File: src/rtl/xcorr_peak_scheduler.sv
// xcorr_peak_scheduler: periodically scans every lag of every correlation pair and reports the peak delay per pair.
// Define XCORR_PEAK_ABS_EN to rank lags by |rdData| instead of signed rdData.
module xcorr_peak_scheduler #(
    parameter int NUM_BITS_XCORR    = 32,
    parameter int MAX_SAMPLES_DELAY = 11,
    parameter int NUM_XCORRS        = 6,
    parameter int NUM_SAMPLES       = 1024,
    parameter int DECIMATION        = 64,
    parameter int LAG_W  = $clog2(MAX_SAMPLES_DELAY + 1) + 1,
    parameter int PAIR_W = $clog2(NUM_XCORRS),
    parameter int IDX_W  = $clog2(2 * MAX_SAMPLES_DELAY + 1)
) (
    input  logic                             clk,
    input  logic                             rst,
    input  logic                             xcorrValid,
    output logic [PAIR_W-1:0]                rdPair,
    output logic [IDX_W-1:0]                 rdLag,
    input  logic signed [NUM_BITS_XCORR-1:0] rdData,
    output logic                             peakValid,
    input  logic                             peakReady,
    output logic [NUM_XCORRS*LAG_W-1:0]      peakLag,
    output logic                             busy,
    output logic                             overrun
);
    localparam int NUM_LAGS = 2 * MAX_SAMPLES_DELAY + 1;
    localparam int WARM_W   = $clog2(NUM_SAMPLES + 1);
    localparam int DEC_W    = $clog2(DECIMATION + 1);

    typedef enum logic [1:0] {IDLE, SEARCH, HOLD} state_t;

    state_t                           state, state_nxt;
    logic [WARM_W-1:0]                warm_cnt;
    logic [DEC_W-1:0]                 dec_cnt;
    logic [PAIR_W-1:0]                pair;
    logic [IDX_W-1:0]                 lag;
    logic signed [NUM_BITS_XCORR-1:0] metric, best_val;
    logic [IDX_W-1:0]                 best_idx;
    logic                             warm_done, trigger, last_lag, last_addr, take;

    assign warm_done = warm_cnt == WARM_W'(NUM_SAMPLES);
    assign trigger   = xcorrValid && warm_done && dec_cnt == DEC_W'(DECIMATION - 1);
    assign last_lag  = lag == IDX_W'(NUM_LAGS - 1);
    assign last_addr = last_lag && pair == PAIR_W'(NUM_XCORRS - 1);

`ifdef XCORR_PEAK_ABS_EN
    localparam logic signed [NUM_BITS_XCORR-1:0] MAX_POS = {1'b0, {(NUM_BITS_XCORR-1){1'b1}}};
    // Most negative value has no positive twin, so it saturates to MAX_POS.
    assign metric = !rdData[NUM_BITS_XCORR-1] ? rdData : (rdData == ~MAX_POS ? MAX_POS : -rdData);
`else
    assign metric = rdData;
`endif

    // Lag 0 always seeds; later lags must be strictly greater so ties keep the lowest index.
    assign take = lag == '0 || metric > best_val;

    assign busy      = state == SEARCH;
    assign peakValid = state == HOLD;
    assign rdPair    = busy ? pair : '0;
    assign rdLag     = busy ? lag : '0;

    always_ff @(posedge clk or posedge rst) begin
        if (rst) state <= IDLE;
        else     state <= state_nxt;
    end

    always_comb begin
        state_nxt = state;
        case (state)
            IDLE:    state_nxt = trigger ? SEARCH : IDLE;
            SEARCH:  state_nxt = last_addr ? HOLD : SEARCH;
            HOLD:    state_nxt = peakReady ? IDLE : HOLD;
            default: state_nxt = IDLE;
        endcase
    end

    always_ff @(posedge clk or posedge rst) begin
        if (rst) begin
            warm_cnt <= '0;
            dec_cnt  <= '0;
            pair     <= '0;
            lag      <= '0;
            best_val <= '0;
            best_idx <= '0;
            peakLag  <= '0;
            overrun  <= 1'b0;
        end else begin
            if (xcorrValid && !warm_done)
                warm_cnt <= warm_cnt + 1'b1;
            else if (xcorrValid)
                dec_cnt <= dec_cnt == DEC_W'(DECIMATION - 1) ? '0 : dec_cnt + 1'b1;
            if (trigger && state != IDLE)
                overrun <= 1'b1;
            if (busy) begin
                lag  <= last_lag ? '0 : lag + 1'b1;
                pair <= last_addr ? '0 : (last_lag ? pair + 1'b1 : pair);
                if (take) begin
                    best_val <= metric;
                    best_idx <= lag;
                end
                if (last_lag)
                    peakLag[pair*LAG_W +: LAG_W] <= LAG_W'(take ? lag : best_idx) - LAG_W'(MAX_SAMPLES_DELAY);
            end
        end
    end
endmodule

File: config.mk
export PLATFORM = ihp-sg13g2
export DESIGN_NAME = xcorr_peak_scheduler
export DESIGN_NICKNAME = d
export VERILOG_FILES = /design/src/rtl/xcorr_peak_scheduler.sv
export SDC_FILE = /design/constraint.sdc
export NUM_CORES = 1
export LEC_CHECK = 0
export ABC_AREA = 0
export BUFFER_PORTS_ARGS = -buffer_cell sg13g2_buf_1
export CAP_MARGIN = 20
export CORE_MARGIN = 20
export CORE_UTILIZATION = 52
export CTS_CLUSTER_SIZE = 6
export DETAILED_ROUTE_END_ITERATION = 6
export PLACE_DENSITY_LB_ADDON = 0.2
export SYNTH_ARGS = -nofsm -noshare
export SYNTH_HDL_FRONTEND = slang
export SYNTH_SLANG_ARGS = --single-unit
File: constraint.sdc
create_clock -name clk -period 2.2 [get_ports clk]
set_input_delay 0.44 -clock clk [delete_from_list [all_inputs] [get_ports clk]]
set_output_delay 0.44 -clock clk [all_outputs]
set_load 0.005 [all_outputs]
File: ihp-sg13g2_excerpts/config.mk
# Some lines of ihp-sg13g2/config.mk
# The design's config.mk overrides what is set with ?=.
export DONT_USE_CELLS += \
sg13g2_lgcp_1 \
sg13g2_sighold \
sg13g2_slgcp_1 \
sg13g2_dfrbp_2
export IO_PLACER_V ?= Metal2
export IO_PLACER_H ?= Metal3
export CORE_MARGIN ?= 17.5
export PLACE_DENSITY ?= 0.65
export MIN_ROUTING_LAYER    ?= Metal2
export MAX_ROUTING_LAYER    ?= Metal5
File: ihp-sg13g2_excerpts/tech.lef
# Some lines of ihp-sg13g2/lef/sg13g2_tech.lef
LAYER Metal1
  TYPE ROUTING ;
  DIRECTION HORIZONTAL ;
  PITCH 0.42 ;
  WIDTH 0.16 ;
END Metal1
LAYER Metal2
  TYPE ROUTING ;
  DIRECTION VERTICAL ;
  PITCH 0.48 ;
  WIDTH 0.20 ;
END Metal2
LAYER Metal3
  TYPE ROUTING ;
  DIRECTION HORIZONTAL ;
  PITCH 0.42 ;
  WIDTH 0.20 ;
END Metal3
LAYER Metal4
  TYPE ROUTING ;
  DIRECTION VERTICAL ;
  PITCH 0.48 ;
  WIDTH 0.20 ;
END Metal4
LAYER Metal5
  TYPE ROUTING ;
  DIRECTION HORIZONTAL ;
  PITCH 0.42 ;
  WIDTH 0.20 ;
END Metal5
# Some lines of ihp-sg13g2/lef/sg13g2_stdcell.lef
SITE CoreSite
  CLASS CORE ;
  SIZE 0.48 BY 3.78 ;
END CoreSite
File: ihp-sg13g2_excerpts/setRC.tcl
# Some lines of ihp-sg13g2/setRC.tcl
# Resistance in kohm and capacitance in pF, per um of wire. Final timing uses extracted values instead.
set_layer_rc -layer Metal2 -resistance 2.53519E-03 -capacitance 1.69121E-04
set_layer_rc -layer Metal3 -resistance 1.54329E-03 -capacitance 1.82832E-04
set_layer_rc -layer Metal4 -resistance 6.31424E-04 -capacitance 1.66454E-04
set_layer_rc -layer Metal5 -resistance 6.84051E-04 -capacitance 8.57431E-05
set_wire_rc -signal -resistance 2.07259E-03 -capacitance 1.73072E-04
set_wire_rc -clock -resistance 2.48603E-03 -capacitance 1.44812E-04
File: ihp-sg13g2_excerpts/cells.lib
/* An excerpt, not the whole library; the values are those that the flow read. Cells: for some kinds
   of gate, the type with the most total area after synthesis of the first run. It also covers part
   of the worst setup path after layout of the first run. Delay tables are given for some arcs of
   that path, cut to the rows and columns near its slews and loads. Where several tables fit an
   arc's edges, the slowest sets its delay; tables that set no delay on this path are left out.
   Further tables are examples, with their first few index points only. Other cells, attributes and
   tables are omitted. */
/* ihp-sg13g2/lib/sg13g2_stdcell_typ_1p20V_25C.lib */
library (sg13g2_stdcell_typ_1p20V_25C) {
  delay_model : table_lookup;
  capacitive_load_unit (1,pf);
  leakage_power_unit : "1pW";
  time_unit : "1ns";
  voltage_unit : "1V";
  input_threshold_pct_fall : 50;
  input_threshold_pct_rise : 50;
  nom_temperature : 25;
  nom_voltage : 1.2;
  output_threshold_pct_fall : 50;
  output_threshold_pct_rise : 50;
  slew_lower_threshold_pct_fall : 20;
  slew_lower_threshold_pct_rise : 20;
  slew_upper_threshold_pct_fall : 80;
  slew_upper_threshold_pct_rise : 80;
  operating_conditions (sg13g2_stdcell_typ_1p20V_25C) {
    process : 1;
    temperature : 25;
    voltage : 1.2;
  }
  power_lut_template (POWER_7x7ds1) {
    variable_1 : input_transition_time;
    variable_2 : total_output_net_capacitance;
  }
  lu_table_template (TIMING_DELAY_7x7ds1) {
    variable_1 : input_net_transition;
    variable_2 : total_output_net_capacitance;
  }
  power_lut_template (passive_POWER_7x1ds1) {
    variable_1 : input_transition_time;
  }
  cell (sg13g2_a22oi_1) {
    area : 10.8486;
    pin (Y) {
      direction : "output";
      function : "!((A1*A2)+(B1*B2))";
      timing () {
        related_pin : "A1";
        timing_sense : negative_unate;
        timing_type : combinational;
        when : "(A2 * B1)";
        cell_fall (TIMING_DELAY_7x7ds1) {
          index_1 ("0.0966, 0.174");
          index_2 ("0.001, 0.0234");
          values ( \
            "0.0760862, 0.181709", \
            "0.0964667, 0.219119" \
          );
        }
      }
    }
    pin (A1) {
      direction : "input";
      capacitance : 0.00310361;
      rise_capacitance : 0.00308057;
      fall_capacitance : 0.00312665;
    }
    pin (A2) {
      direction : "input";
      capacitance : 0.00309569;
      rise_capacitance : 0.00314706;
      fall_capacitance : 0.00304433;
    }
    pin (B1) {
      direction : "input";
      capacitance : 0.00303787;
      rise_capacitance : 0.00317505;
      fall_capacitance : 0.0029007;
    }
    pin (B2) {
      direction : "input";
      capacitance : 0.00301539;
      rise_capacitance : 0.00307879;
      fall_capacitance : 0.002952;
    }
  }
  cell (sg13g2_dfrbpq_1) {
    area : 48.9888;
    cell_leakage_power : 510.516;
    pin (Q) {
      direction : "output";
      function : "IQ";
      timing () {
        related_pin : "CLK";
        timing_sense : non_unate;
        timing_type : rising_edge;
        cell_fall (TIMING_DELAY_7x7ds1) {
          index_1 ("0.0186, 0.0966");
          index_2 ("0.001, 0.0234");
          values ( \
            "0.154285, 0.209118", \
            "0.191894, 0.246853" \
          );
        }
      }
    }
    pin (CLK) {
      direction : "input";
      capacitance : 0.00276968;
      rise_capacitance : 0.00296935;
      fall_capacitance : 0.00253673;
      internal_power () {
        rise_power (passive_POWER_7x1ds1) {
          index_1 ("0.0186, 0.0966, 0.174");
          values ( \
            "0.0110468, 0.0106605, 0.0106869" \
          );
        }
      }
    }
    pin (D) {
      direction : "input";
      capacitance : 0.00141962;
      rise_capacitance : 0.00140953;
      fall_capacitance : 0.00142972;
    }
    pin (RESET_B) {
      direction : "input";
      capacitance : 0.00508666;
      rise_capacitance : 0.00509659;
      fall_capacitance : 0.00507838;
    }
    ff (IQ,IQN) {
      clear : "RESET_B'";
      clocked_on : "CLK";
      next_state : "D";
    }
  }
  cell (sg13g2_mux2_1) {
    area : 18.144;
    cell_leakage_power : 246.339;
    pin (X) {
      direction : "output";
      function : "(!S*A0)+(S*A1)";
      internal_power () {
        related_pin : "S";
        rise_power (POWER_7x7ds1) {
          index_1 ("0.0186, 0.0966, 0.174");
          index_2 ("0.001, 0.0234");
          values ( \
            "0.00907677, 0.00945737", \
            "0.00898543, 0.00934673", \
            "0.00895423, 0.00924473" \
          );
        }
      }
    }
    pin (A0) {
      direction : "input";
      capacitance : 0.00278055;
      rise_capacitance : 0.00282301;
      fall_capacitance : 0.00273808;
    }
    pin (A1) {
      direction : "input";
      capacitance : 0.00288461;
      rise_capacitance : 0.0029269;
      fall_capacitance : 0.00284232;
    }
    pin (S) {
      direction : "input";
      capacitance : 0.00505031;
      rise_capacitance : 0.00509659;
      fall_capacitance : 0.00500403;
    }
  }
  cell (sg13g2_nand2b_1) {
    area : 9.072;
    cell_leakage_power : 128.618;
    pin (Y) {
      direction : "output";
      function : "!(!A_N*B)";
    }
    pin (A_N) {
      direction : "input";
      capacitance : 0.00224218;
      rise_capacitance : 0.0022721;
      fall_capacitance : 0.00221226;
    }
    pin (B) {
      direction : "input";
      capacitance : 0.00302537;
      rise_capacitance : 0.00314371;
      fall_capacitance : 0.00290704;
    }
  }
  cell (sg13g2_nand3_1) {
    area : 9.072;
    pin (Y) {
      direction : "output";
      function : "!(A*B*C)";
      timing () {
        related_pin : "C";
        timing_sense : negative_unate;
        timing_type : combinational;
        cell_rise (TIMING_DELAY_7x7ds1) {
          index_1 ("0.0966, 0.174, 0.3294");
          index_2 ("0.001, 0.0234");
          values ( \
            "0.0617536, 0.139592", \
            "0.0792797, 0.175198", \
            "0.102656, 0.231595" \
          );
        }
      }
    }
    pin (A) {
      direction : "input";
      capacitance : 0.00287977;
      rise_capacitance : 0.00291574;
      fall_capacitance : 0.0028438;
    }
    pin (B) {
      direction : "input";
      capacitance : 0.00300949;
      rise_capacitance : 0.00311491;
      fall_capacitance : 0.00290407;
    }
    pin (C) {
      direction : "input";
      capacitance : 0.00297917;
      rise_capacitance : 0.00310025;
      fall_capacitance : 0.00285809;
    }
  }
  cell (sg13g2_o21ai_1) {
    area : 9.072;
    pin (Y) {
      direction : "output";
      function : "!((A1+A2)*B1)";
      timing () {
        related_pin : "A1";
        timing_sense : negative_unate;
        timing_type : combinational;
        cell_rise (TIMING_DELAY_7x7ds1) {
          index_1 ("0.0186, 0.0966, 0.174");
          index_2 ("0.001, 0.0234, 0.039");
          values ( \
            "0.0668415, 0.223627, 0.330984", \
            "0.0953483, 0.256032, 0.363672", \
            "0.113884, 0.283765, 0.391799" \
          );
        }
      }
    }
    pin (A1) {
      direction : "input";
      capacitance : 0.00337155;
      rise_capacitance : 0.00346418;
      fall_capacitance : 0.00327892;
    }
    pin (A2) {
      direction : "input";
      capacitance : 0.0033406;
      rise_capacitance : 0.00352754;
      fall_capacitance : 0.00315366;
    }
    pin (B1) {
      direction : "input";
      capacitance : 0.00320963;
      rise_capacitance : 0.00329962;
      fall_capacitance : 0.00311964;
    }
  }
  cell (sg13g2_xnor2_1) {
    area : 14.5152;
    cell_leakage_power : 194.767;
    pin (Y) {
      direction : "output";
      function : "!(A^B)";
    }
    pin (A) {
      direction : "input";
      capacitance : 0.00562179;
      rise_capacitance : 0.00565498;
      fall_capacitance : 0.0055886;
    }
    pin (B) {
      direction : "input";
      capacitance : 0.00508831;
      rise_capacitance : 0.00510961;
      fall_capacitance : 0.00506701;
    }
  }
  cell (sg13g2_xor2_1) {
    area : 14.5152;
    pin (X) {
      direction : "output";
      function : "(A^B)";
      timing () {
        related_pin : "A";
        timing_sense : positive_unate;
        timing_type : combinational;
        when : "!B";
        cell_fall (TIMING_DELAY_7x7ds1) {
          index_1 ("0.0186, 0.0966");
          index_2 ("0.001, 0.0234, 0.039");
          values ( \
            "0.0876569, 0.14919, 0.184604", \
            "0.116582, 0.179129, 0.214719" \
          );
        }
      }
    }
    pin (A) {
      direction : "input";
      capacitance : 0.00574527;
      rise_capacitance : 0.00581365;
      fall_capacitance : 0.00567688;
    }
    pin (B) {
      direction : "input";
      capacitance : 0.00513561;
      rise_capacitance : 0.00521677;
      fall_capacitance : 0.00505445;
    }
  }
}
=== After elaboration in Yosys (flattened, before gate mapping) ===
Cells that the tools add are included.

* Register bits: 96
* Bits in latches: 0
* RAM bits: 0
* ROM bits: 0
* Input port bits: 36
* Output and inout bits: 41
* Logic and storage cells: 53
* Memories: 0

* Add/subtract/negate cells: 6
* Multipliers: 1
* Div/mod/pow operators: 0
* Order comparisons: 1
* Equality and inequality tests: 6
* Shift-type cells: 2
* Mux-type cells: 12
* Bitwise logic cells: 1
* Reduce and logical (&&, ||, !) cells: 15

{| class="wikitable"
|+ Operators by type and width
! operator !! number
|-
| negator 6 -> 34 bit || 1
|-
| variable shift 5 x 34 -> 30 bit (first input constant) || 1
|-
| variable part select 5 x 34 -> 30 bit || 1
|-
| > comparator 32 bit || 1
|-
| bitwise mux 30 bit || 1
|-
| 2-to-1 mux 5 bit || 3
|-
| adder 11 x 1 -> 11 bit (second input constant) || 1
|-
| equality test 11 bit (second input constant) || 1
|-
| 2-to-1 mux 3 bit || 3
|-
| AND reduction 2 bit || 4
|-
| adder 7 x 1 -> 7 bit (second input constant) || 1
|-
| equality test 7 x 6 -> 1 bit (second input constant) || 1
|-
| 2-to-1 mux 7 bit || 1
|-
| multiplier 3 x 3 -> 6 bit (second input constant) || 1
|-
| case mux 2 bit (3 select lines) || 1
|-
| adder 5 x 1 -> 5 bit (second input constant) || 1
|-
| equality test 5 bit (second input constant) || 1
|-
| logical AND 1 bit || 5
|-
| zero test 5 bit || 1
|-
| subtractor 5 x 4 -> 5 bit (second input constant) || 1
|-
| 2-to-1 mux 2 bit || 2
|-
| nonzero test 2 bit || 2
|-
| adder 3 x 1 -> 3 bit (second input constant) || 1
|-
| equality test 3 bit (second input constant) || 1
|-
| 7 further kinds || 7
|}

=== Logic depth before layout (Yosys ltp) ===
Gate-level depths: netlist of the first run.

* Word-level depth: 6
* Gate-level depth with buffers: 10
* Depth with buffers taken out: 8

=== Least setup slack after synthesis of the first run ===
Ideal clock, no wire load.

* Path type: input to register
* Start point: in rdData[23]
* End point: reg best_val[26]
* Setup time: 122 ps
* Arrival: 1704 ps
* Required time: 2078 ps
* Setup slack: 374 ps
* Cell stages on the path: 10
* Path buffers: 2
* Cell sequence: inv_1 > a221oi_1 > nand4_1 > or4_1 > o21ai_1 > a22oi_1 > nand3_1 > buf_8 > buf_8 > mux2_1

* Longest elaborated chain between the ends: 3

{| class="wikitable"
|+ RTL lines
! element !! line !! text
|-
| from (decl) || 18 || <nowiki>input logic signed [NUM_BITS_XCORR-1:0] rdData,</nowiki>
|-
| > comparator 32 bit || 54 || <nowiki>assign take = lag == '0 || metric > best_val;</nowiki>
|-
| logical OR 1 bit || 54 ||
|-
| AND reduction 2 bit (no source line) || -- ||
|-
| to (signal assigned) || 97 || <nowiki>best_val <= metric;</nowiki>
|-
| to (decl) || 36 || <nowiki>logic signed [NUM_BITS_XCORR-1:0] metric, best_val;</nowiki>
|}

No other way between the ends.
A chain may end at the register's enable or synchronous reset.

=== Final worst setup path of the first run ===
* Start point: reg best_val[28]
* End point: reg best_val[25]

* Longest elaborated chain between the ends: 3

{| class="wikitable"
|+ RTL lines
! element !! line
|-
| > comparator 32 bit || 54
|-
| logical OR 1 bit || 54
|-
| AND reduction 2 bit (no source line) || --
|}

No other way between the ends.

=== Cells and area after synthesis of the first run, for the excerpt's cell types ===
{| class="wikitable"
|+ Instances and area
! library cell !! number !! total area (um^2)
|-
| dfrbpq_1 || 96 || 4702.9
|-
| mux2_1 || 35 || 635.0
|-
| nand2b_1 || 40 || 362.9
|-
| xnor2_1 || 21 || 304.8
|-
| xor2_1 || 21 || 304.8
|-
| o21ai_1 || 33 || 299.4
|-
| nand3_1 || 27 || 244.9
|-
| a22oi_1 || 7 || 75.9
|-
| types not in the excerpt (25) || 245 || 2336.9
|-
| all cells || 525 || 9267.7
|}

=== Worst setup path after layout of the first run, arc by arc ===
Loads are pin plus wire capacitance. Wire resistance can move a delay away from a plain table lookup.

* Path type: register to register
* Launch clock arrival: 0.3286 ns

{| class="wikitable"
|+ Arc by arc
! library cell !! pins !! edges !! input wire delay (ns) !! input transition (ns) !! fanout !! load capacitance (pF) !! cell delay (ns) !! arrival at the output (ns)
|-
| dfrbpq_1 || CLK->Q || rise->fall || 0.0000 || 0.0331 || 4 || 0.0183 || 0.2034 || 0.5321
|-
| xor2_1 || A->X || fall->fall || 0.0003 || 0.0640 || 2 || 0.0080 || 0.1238 || 0.6562
|-
| nor2_1 || A->Y || fall->rise || 0.0001 || 0.0726 || 2 || 0.0127 || 0.1291 || 0.7854
|-
| nand4_1 || D->Y || rise->fall || 0.0002 || 0.1244 || 3 || 0.0146 || 0.2258 || 1.0114
|-
| or4_1 || B->X || fall->fall || 0.0003 || 0.2038 || 1 || 0.0046 || 0.2479 || 1.2596
|-
| o21ai_1 || A1->Y || fall->rise || 0.0000 || 0.0476 || 2 || 0.0071 || 0.1203 || 1.3800
|-
| a22oi_1 || A1->Y || rise->fall || 0.0000 || 0.1162 || 2 || 0.0094 || 0.1223 || 1.5023
|-
| nand3_1 || C->Y || fall->rise || 0.0001 || 0.0992 || 2 || 0.0064 || 0.0812 || 1.5836
|-
| buf_1 || A->X || rise->rise || 0.0000 || 0.0631 || 5 || 0.0293 || 0.1506 || 1.7342
|-
| buf_2 || A->X || rise->rise || 0.0004 || 0.1253 || 7 || 0.0474 || 0.1745 || 1.9092
|-
| mux2_1 || S->X || rise->fall || 0.0010 || 0.1039 || 1 || 0.0042 || 0.1834 || 2.0936
|}

* Arrival: 2.0936 ns
* Required time: 2.4125 ns
* Setup slack: 0.3188 ns

==> results of run 1 <==
cell usage in the layout, fill, tap and decap left out, drive strengths merged:
cell	synthesis	layout
a21o	7	7
dfrbpq	96	96
nand3b	2	2
and4	2	2
or4	13	13
and2	11	11
and3	9	9
nor2	24	24
a21oi	12	12
nand4	14	14
buf	24	130
nor2b	17	17
or2	6	6
mux2	35	35
xnor2	21	21
nand2b	40	40
a221oi	6	6
o21ai	33	33
xor2	21	21
inv	27	27
nand3	27	27
or3	2	2
a22oi	7	7
nor4	10	10
nor3	11	11
nand2	48	48
per-stage QoR:
step	instance area, um^2	utilization, %	worst slack [ps]
4_1_cts	10200	59.9	317
3_5_place_dp	9840	57.6	7.85
6_report	10200	59.9	319
2_1_floorplan	9270	-	374
5_1_grt	10200	59.9	152
3_3_place_gp	9840	57.6	115
cell usage after synthesis (all sizes together):
master | instances | area [um^2]
o21ai | 33 | 299
nand2 | 48 | 356
a21oi | 12 | 120
a21o | 7 | 88.9
nand3 | 27 | 245
and4 | 2 | 29.0
and2 | 11 | 99.8
dfrbpq | 96 | 4700
or4 | 13 | 203
buf | 24 | 279
nand4 | 14 | 152
nand2b | 40 | 363
and3 | 9 | 114
mux2 | 35 | 635
nor2b | 17 | 154
or3 | 2 | 25.4
nor3 | 11 | 107
nor4 | 10 | 120
inv | 27 | 147
a221oi | 6 | 87.1
xor2 | 21 | 305
or2 | 6 | 54.4
nor2 | 24 | 174
xnor2 | 21 | 305
a22oi | 7 | 75.9
nand3b | 2 | 25.4
state kept, by name, indices dropped and copies added, names as in the netlist:
register,count
best_val,32
peakLag,30
warm_cnt,11
dec_cnt,7
best_idx,5
lag,5
pair,3
state,2
overrun,1
logic make-up (layout without fill, tap and decap cells):
| group | Yosys count | after routing | share of synthesized area [%] |
|---|---|---|---|
| AO/OA/AOI/OAI | 65 | 65 | 7.24 |
| buffers and inverters | 51 | 157 | 4.60 |
| AND/OR/NAND/NOR | 236 | 236 | 24.0 |
| multiplexers | 35 | 35 | 6.85 |
| flip-flops | 96 | 96 | 50.7 |
| XOR/XNOR | 42 | 42 | 6.58 |
power by group:
part           switching [mW]  total (mW)  internal [mW]
combinational          0.0889       0.158         0.0691
clock                   0.416       0.964          0.548
sequential             0.0359        2.41           2.38
per-layer routing:
metal   wire length [um]  up-vias  track usage (%)
Metal1                 -     2097                -
Metal2              8750     1756             18.8
Metal3              7030       40             11.3
Metal4               149        0                0
Metal5                 0        -                0
area by class of cell:
cell class | instances | area (um^2)
Fill cell | 891 | 6860
Sequential cell | 96 | 4700
Multi-Input combinational cell | 378 | 4140
Timing Repair Buffer | 113 | 849
Clock buffer | 17 | 392
Inverter | 27 | 149
final timing paths:
kind	end	slack, ps	cells past startpoint
setup / recovery	best_val[25]	320	10
hold / removal	dec_cnt[6]	280	1
setup reg to reg	best_val[25]	320	10
hold reg to reg	dec_cnt[6]	280	1
max in group asynchronous	best_val[1]	1270	4
min in group asynchronous	peakLag[28]	520	3
==> impl_metrics.csv, run 1 <==
group,metric,value,unit
power,static-leakage-power,481,nW
placed_design,number_of_placed_cells_counting_well_taps,614,
power,pnr_total_power,3.54,mW
clock_tree,cts-buffers-inserted,17,
detailed_routing,drt_drc_violations_left,0,
logic_synthesis,postSynthRegisterBits,96,
clock_tree,clkTransAtPathRegs,40,ps
timing,timing_worst_slew_pin_value,289,ps
detailed_routing,initialDrtViolationCount,167,
logic_synthesis,synth_area_per_cell,17.7,um^2
timing,final-setup-viol-count,0,
critical_path,critical-path-top-delay-family,"simple AND/OR/NAND/NOR gates",
clock_tree,post_cts_resized,0,
logic_synthesis,post_synth_instance_area,9270,um^2
detailed_routing,drt-vias-per-instance,6.17,
detailed_routing,detail_route.first_pass.iterations,4,
timing,final_max_slew_viol_count,0,
layout,areaGrowthSynthToFinish,10.4,%
critical_path,critical_path.cell_chain,"xor2_1, nor2_1, nand4_1, or4_1, o21ai_1, a22oi_1, nand3_1, buf_1, buf_2, mux2_1",
clock_tree,htree_levels,4,
floorplan,design.die.area,30100,um^2
timing,maximum_clock_rate,532,MHz
grt,grt_antenna_before_repair,0,
logic_synthesis,share_of_the_yosys_chip_area_belonging_to_registers,50.7,%
timing,timing.final.crit_share,85.5,%
placed_design,gp_congestion,0.523,
critical_path,worst_path_largest_cell_delay,250,ps
critical_path,startpoint,"best_val[28]",
layout,antenna-diode-count,0,
power,cellPowerDensity,346,nW/um^2
layout,drive_above_1_share,6.18,%
floorplan,taps,0,
grt,groute.usage.overall,7.31,%
grt,global_route_wire_length_before_repair,25.7,mm
timing,timing.final.crit_period,1880,ps
clock_tree,clk-insertion-delay-late,330,ps
detailed_routing,final_antenna_net_count,0,
grt,grt_max_degree,17,
status,outcome,"complete, but fails checks",
timing,rsz0062_at_grt,"false",
clock_tree,cts_root_buf,"buf_4",
timing,worst_hold_margin,279,ps
timing,finalHoldViolCount,0,
layout,num-nets-final,669,
critical_path,timing.critical_path.required,2410,ps
floorplan,placementRows,34,
power,power.ir.vdd_worst,3.11,mV
timing,drv_fanout,1,
logic_synthesis,yosys.cell_types.count,33,
clock_tree,cts_post_setup_buffers_inserted,0,
timing,relative_slew_slack,88.5,%
critical_path,total_buffers_and_inverters_traversed_by_the_critical_path,2,
detailed_routing,post_drt_wl_per_cell,25.2,um
critical_path,path_class,"register to register",
logic_synthesis,yosysWarningCount,1,
logic_synthesis,synthesis.nets,561,
floorplan,start_util,54.2,%
critical_path,crit_path_top_delay_cell,"or4_1",
grt,grt_pass1_vias,4054,
floorplan,dieWidth,174,um
layout,instances_no_fill,631,
timing,fin_tns_setup,0,ps
clock_tree,post_cts_hold_buffer_count,0,
critical_path,worstPathArrival,2090,ps
placed_design,buffer_ports.inserted,76,
placed_design,place_hpwl,12.5,mm
grt,grt_remaining_overflow,0,
critical_path,r2r_start,"best_val[28]",
clock_tree,cts_buffer_depth,2,
timing,worst_clock_skew,5.36,ps
detailed_routing,route.final.wire_length,15.9,mm
run,maxCapViolCount,0,
status,failed_checks,"max-fanout violations",
min_path,timing.hold.worst.start,"dec_cnt[6]",
floorplan,die_h,174,um
floorplan,number_of_placed_i_o_pins,77,
logic_synthesis,postSynthCellCount,525,
critical_path,critical_path.endpoint_type,"register",
critical_path,cp-start-kind,"register",
floorplan,floorplan.core_area,17100,um^2
clock_tree,clock-sinks,96,
clock_tree,cts_tree,"built",
detailed_routing,vias,3893,
min_path,hp-class,"register to register",
critical_path,crit_fanout,7,
Power figures use the tool's default switching activity.
==> run 2: changes to the inputs <==
REMOVE_ABC_BUFFERS = 1   (was default)
SKIP_CTS_REPAIR_TIMING = 1   (was default)
==> impl_metrics.csv, run 2 (synthesized netlist as in run 1, its figures left out) <==
group,metric,value,unit
layout,multiInputGateArea,4140,um^2
timing,maximum_clock_rate,543,MHz
timing,timing_worst_slew_pin_value,349,ps
detailed_routing,vias,3958,
floorplan,die_h,174,um
power,power.switching_fraction,15.4,%
critical_path,timing.critical_path.required,2420,ps
layout,drive_above_1_share,5.69,%
placed_design,placement.cell_area,9840,um^2
clock_tree,cts_tree,"built",
critical_path,path_class,"register to register",
grt,grt_max_degree,17,
detailed_routing,post_drt_wl_per_cell,25.7,um
detailed_routing,initialDrtViolationCount,210,
timing,rsz0062_at_grt,"false",
layout,top_register,"best_val",
timing,final_max_slew_viol_count,0,
placed_design,gp_congestion,0.515,
clock_tree,clock-sinks,96,
floorplan,placementRows,34,
power,power_switching,0.544,mW
timing,final-setup-viol-count,0,
timing,relative_slew_slack,86.1,%
critical_path,crit_fanout,8,
placed_design,number_of_placed_cells_counting_well_taps,616,
power,power.ir.vdd_worst,2.84,mV
run,maxCapViolCount,0,
layout,fin_area,10200,um^2
grt,grt_remaining_overflow,0,
detailed_routing,top_layer_used,"Metal4",
detailed_routing,metal4_wirelength,508,um
layout,largest_registers,"best_val (32), peakLag (30), warm_cnt (11)",
timing,fin_tns_setup,0,ps
critical_path,crit_path_top_delay_cell,"or4_1",
min_path,hp-class,"register to register",
grt,grt_antenna_before_repair,0,
detailed_routing,route.final.wire_length,16.3,mm
grt,global_route_wire_length_before_repair,25.9,mm
detailed_routing,routedLengthmetal2,8.67,mm
floorplan,floorplan.core_area,17100,um^2
timing,finalHoldViolCount,0,
power,internal_cell_power,3.00,mW
critical_path,cp-start-kind,"register",
critical_path,worstPathArrival,2060,ps
clock_tree,cts_buffer_depth,2,
status,failed_checks,"max-fanout violations",
layout,final_cell_mix,"buf_1 (110), dfrbpq_1 (96), nand2_1 (46)",
layout,instances_no_fill,633,
power,sequentialPowerShare,68.2,%
floorplan,dieWidth,174,um
layout,areaGrowthSynthToFinish,10.4,%
status,outcome,"complete, but fails checks",
power,p_clk_share,27.3,%
placed_design,buffer_ports.inserted,76,
power,cellPowerDensity,346,nW/um^2
floorplan,number_of_placed_i_o_pins,77,
critical_path,critical_path.cell_chain,"xor2_1, nor2_1, nand4_1, or4_1, o21ai_1, a22oi_1, nand3_1, buf_1, buf_4, mux2_1",
timing,worst_clock_skew,4.86,ps
layout,seq_area,4700,um^2
clock_tree,clkTransAtPathRegs,30,ps
timing,drv_fanout,1,
floorplan,design.die.area,30100,um^2
critical_path,critical_path.endpoint_type,"register",
layout,largest_register_ffs,32,
grt,grt_pass1_vias,4083,
clock_tree,cts-buffers-inserted,17,
clock_tree,htree_levels,4,
floorplan,taps,0,
detailed_routing,wl_metal3,7.09,mm
detailed_routing,drt-vias-per-instance,6.25,
critical_path,critical-path-top-delay-family,"simple AND/OR/NAND/NOR gates",
timing,timing.final.crit_period,1840,ps
power,comb_power_share,4.5,%
detailed_routing,detail_route.first_pass.iterations,4,
power,static-leakage-power,477,nW
grt,groute.usage.overall,7.40,%
timing,timing.final.crit_share,83.7,%
detailed_routing,drt_drc_violations_left,0,
critical_path,worst_path_largest_cell_delay,240,ps
placed_design,place_hpwl,12.8,mm
layout,num-nets-final,671,
floorplan,start_util,54.2,%
clock_tree,cts_root_buf,"buf_4",
detailed_routing,final_antenna_net_count,0,
layout,layout.cells.most_common,"buf_1",
clock_tree,clk-insertion-delay-late,330,ps
layout,fill_cells,919,
layout,antenna-diode-count,0,
critical_path,total_buffers_and_inverters_traversed_by_the_critical_path,2,
-- run 2: cell types whose count changed in the layout (fill, tap and decap cells not counted), sizes merged --
cell,previous run,this run
buf,130,132
-- run 2: power by group through the flow --
stage | Clock [mW] | Combinational, mW | Sequential, mW
floorplan | 0 | 0.102 | 2.44
global placement | 0 | 0.153 | 2.44
detailed placement | 0 | 0.160 | 2.44
CTS | 0.989 | 0.161 | 2.41
global route | 1.04 | 0.179 | 2.42
finish | 0.966 | 0.159 | 2.41
-- run 2: path summary, 6_finish.rpt --
path	end	start	depth (start not counted)	slack (ps)
worst max register to register	best_val[14]	best_val[28]	10	360
worst min register to register	dec_cnt[6]	dec_cnt[6]	1	280
worst min-delay path	dec_cnt[6]	dec_cnt[6]	1	280
min in group asynchronous	warm_cnt[2]	rst	2	450
worst max-delay path	best_val[14]	best_val[28]	10	360
max in group asynchronous	peakLag[10]	rst	4	1190
-- run 2: final cells by class --
| class | instances | share of cell area, % |
|---|---|---|
| sequential | 96 | 46.0 |
| multi-input combinational | 378 | 40.5 |
| timing repair buffer | 115 | 8.30 |
| clock buffer | 17 | 3.83 |
| inverter | 27 | 1.44 |
-- run 2: metal layers --
| layer | vias to the layer above | track usage (%) |
|---|---|---|
| Metal1 | 2096 | - |
| Metal2 | 1787 | 19.2 |
| Metal3 | 75 | 11.3 |
| Metal4 | 0 | 0 |
| Metal5 | - | 0 |
-- run 2: through the flow --
stage	hold slack (ps)	utilization, %	total power, mW	worst slack [ps]
2_1_floorplan	255	-	2.54	-588
3_3_place_gp	264	57.6	2.59	129
3_5_place_dp	271	57.6	2.60	35.5
4_1_cts	282	59.9	3.56	370
5_1_grt	287	59.9	3.64	182
6_report	279	59.9	3.54	359
==> run 3: changes to the inputs <==
CORE_UTILIZATION = 55   (was 52)
clock period = 1.9 ns   (was 2.2 ns; I/O delays follow)
==> impl_metrics.csv, run 3 (synthesized netlist as in run 1, its figures left out) <==
group,metric,value,unit
floorplan,floorplan.core_area,16200,um^2
layout,seq_area,4700,um^2
layout,layout.cells.most_common,"buf_1",
timing,final_max_slew_viol_count,0,
clock_tree,clkTransAtPathRegs,40,ps
timing,finalHoldViolCount,0,
layout,areaGrowthSynthToFinish,14.7,%
layout,top_register,"best_val",
floorplan,number_of_placed_i_o_pins,77,
detailed_routing,wl_metal3,7.15,mm
critical_path,cp-start-kind,"register",
timing,drv_fanout,1,
critical_path,path_class,"register to register",
layout,final_core_utilization,65.8,%
power,internal_cell_power,3.48,mW
layout,largest_register_ffs,32,
clock_tree,htree_levels,4,
detailed_routing,route.final.wire_length,16.3,mm
grt,groute.usage.overall,7.97,%
power,power.ir.vdd_worst,8.31,mV
power,cellPowerDensity,386,nW/um^2
detailed_routing,vias,4061,
detailed_routing,post_drt_wl_per_cell,24.2,um
detailed_routing,routedLengthmetal2,8.86,mm
detailed_routing,metal4_wirelength,258,um
floorplan,placementRows,33,
run,maxCapViolCount,0,
status,failed_checks,"max-fanout violations",
critical_path,timing.critical_path.required,2110,ps
min_path,hp-class,"primary input to register",
critical_path,worstReg2RegEnd,"best_val[10]",
floorplan,dieWidth,170,um
clock_tree,cts-buffers-inserted,17,
layout,drive_above_1_share,7.29,%
timing,maximum_clock_rate,566,MHz
critical_path,timing.reg2reg.setup_slack,130,ps
timing,timing.final.crit_share,93.1,%
floorplan,taps,0,
critical_path,critical_path.endpoint_type,"register",
clock_tree,clock-sinks,96,
layout,largest_registers,"best_val (32), peakLag (30), warm_cnt (11)",
status,outcome,"complete, but fails checks",
power,power.switching_fraction,15.2,%
timing,rsz0062_at_grt,"false",
timing,worst_hold_margin,243,ps
clock_tree,cts_tree,"built",
grt,grt_remaining_overflow,0,
grt,grt_max_degree,17,
timing,relative_slew_slack,88.0,%
detailed_routing,detail_route.first_pass.iterations,4,
placed_design,place_hpwl,12.8,mm
placed_design,gp_congestion,0.508,
floorplan,start_util,57.3,%
grt,grt_antenna_before_repair,0,
detailed_routing,final_antenna_net_count,0,
critical_path,crit_fanout,8,
timing,worst_clock_skew,11.9,ps
placed_design,buffer_ports.inserted,76,
critical_path,r2r_cells,10,
clock_tree,cts_buffer_depth,2,
layout,antenna-diode-count,0,
timing,final-setup-viol-count,0,
detailed_routing,drt_drc_violations_left,0,
power,comb_power_share,4.9,%
min_path,hold_path_end,"state[1]",
layout,fill_cells,796,
layout,num-nets-final,710,
power,power_switching,0.625,mW
timing,timing_worst_slew_pin_value,301,ps
detailed_routing,initialDrtViolationCount,191,
timing,timing.final.crit_period,1770,ps
min_path,timing.hold.worst.start,"peakReady",
detailed_routing,drt-vias-per-instance,6.04,
grt,global_route_wire_length_before_repair,26.6,mm
power,sequentialPowerShare,68.2,%
floorplan,die_h,170,um
layout,final_cell_mix,"buf_1 (138), dfrbpq_1 (96), nand2_1 (46)",
floorplan,design.die.area,28800,um^2
power,static-leakage-power,403,nW
min_path,min_path_cells,3,
critical_path,worstPathArrival,1980,ps
critical_path,r2r_start,"best_val[20]",
clock_tree,cts_root_buf,"buf_4",
power,p_clk_share,26.9,%
layout,multiInputGateArea,4150,um^2
grt,grt_pass1_vias,4299,
clock_tree,clk-insertion-delay-late,340,ps
run 3: cell types whose count changed in the layout (fill, tap and decap cells not counted):
cell    previous run  this run
buf_8             16        20
nor2_1            24        23
nor4_1             9         8
buf_1            110       138
nor4_2             1         2
buf_2              4         6
nor2_2             0         1
buf_4              2         7
run 3: critical path: stages (launching register included):
cell	delay [ps]
dfrbpq_1	200
xor2_1	120
nor4_2	210
nand2_1	140
or4_1	220
o21ai_1	130
a22oi_1	110
nand3_1	80
buf_4	130
buf_4	130
mux2_1	170
run 3: worst max-delay path by stage:
| stage | start | cells past startpoint | slack, ps | end |
|---|---|---|---|---|
| 2_1_floorplan | rdData[23] | 8 | -830 | best_idx[0] |
| 3_3_place_gp | rdData[20] | 11 | -6 | best_val[12] |
| 3_5_place_dp | rdData[20] | 11 | -110 | best_val[10] |
| 4_1_cts | best_val[30] | 10 | 120 | best_val[10] |
| 5_1_grt | best_val[20] | 10 | 3 | best_val[7] |
| 6_report | best_val[20] | 10 | 130 | best_val[10] |
run 3: stage by stage:
step                      cell area, um^2  setup TNS, ps  std cells  power, mW  worst slack, ps
after global routing                10600              0        672       4.22             3.01
after detailed placement            10200          -3840        654       3.03             -107
after global placement              10200          -64.2        654       3.01            -5.72
final                               10600              0        672       4.11              132
after CTS                           10600              0        671       4.13              124
after floorplan                      8990         -63490        501       2.94             -828
run 3: power groups by stage:
stage / sequential [mW] / clock, mW / combinational, mW
2_1_floorplan: 2.82 / 0 / 0.118
3_3_place_gp: 2.82 / 0 / 0.192
3_5_place_dp: 2.83 / 0 / 0.201
4_1_cts: 2.80 / 1.13 / 0.202
5_1_grt: 2.80 / 1.20 / 0.225
6_report: 2.80 / 1.11 / 0.202
run 3: area by class of cell:
type | count | share of cell area, %
clock buffer | 17 | 3.69
timing repair buffer | 154 | 11.6
multi-input combinational | 378 | 39.1
sequential | 96 | 44.2
inverter | 27 | 1.38
run 3: per-layer routing:
| metal | global-route usage [%] | vias up | share of wire, % |
|---|---|---|---|
| Metal2 | 20.4 | 1824 | 54 |
| Metal5 | 0 | - | 0 |
| Metal3 | 12.4 | 63 | 44 |
| Metal4 | 0 | 0 | 1.6 |
| Metal1 | - | 2174 | - |
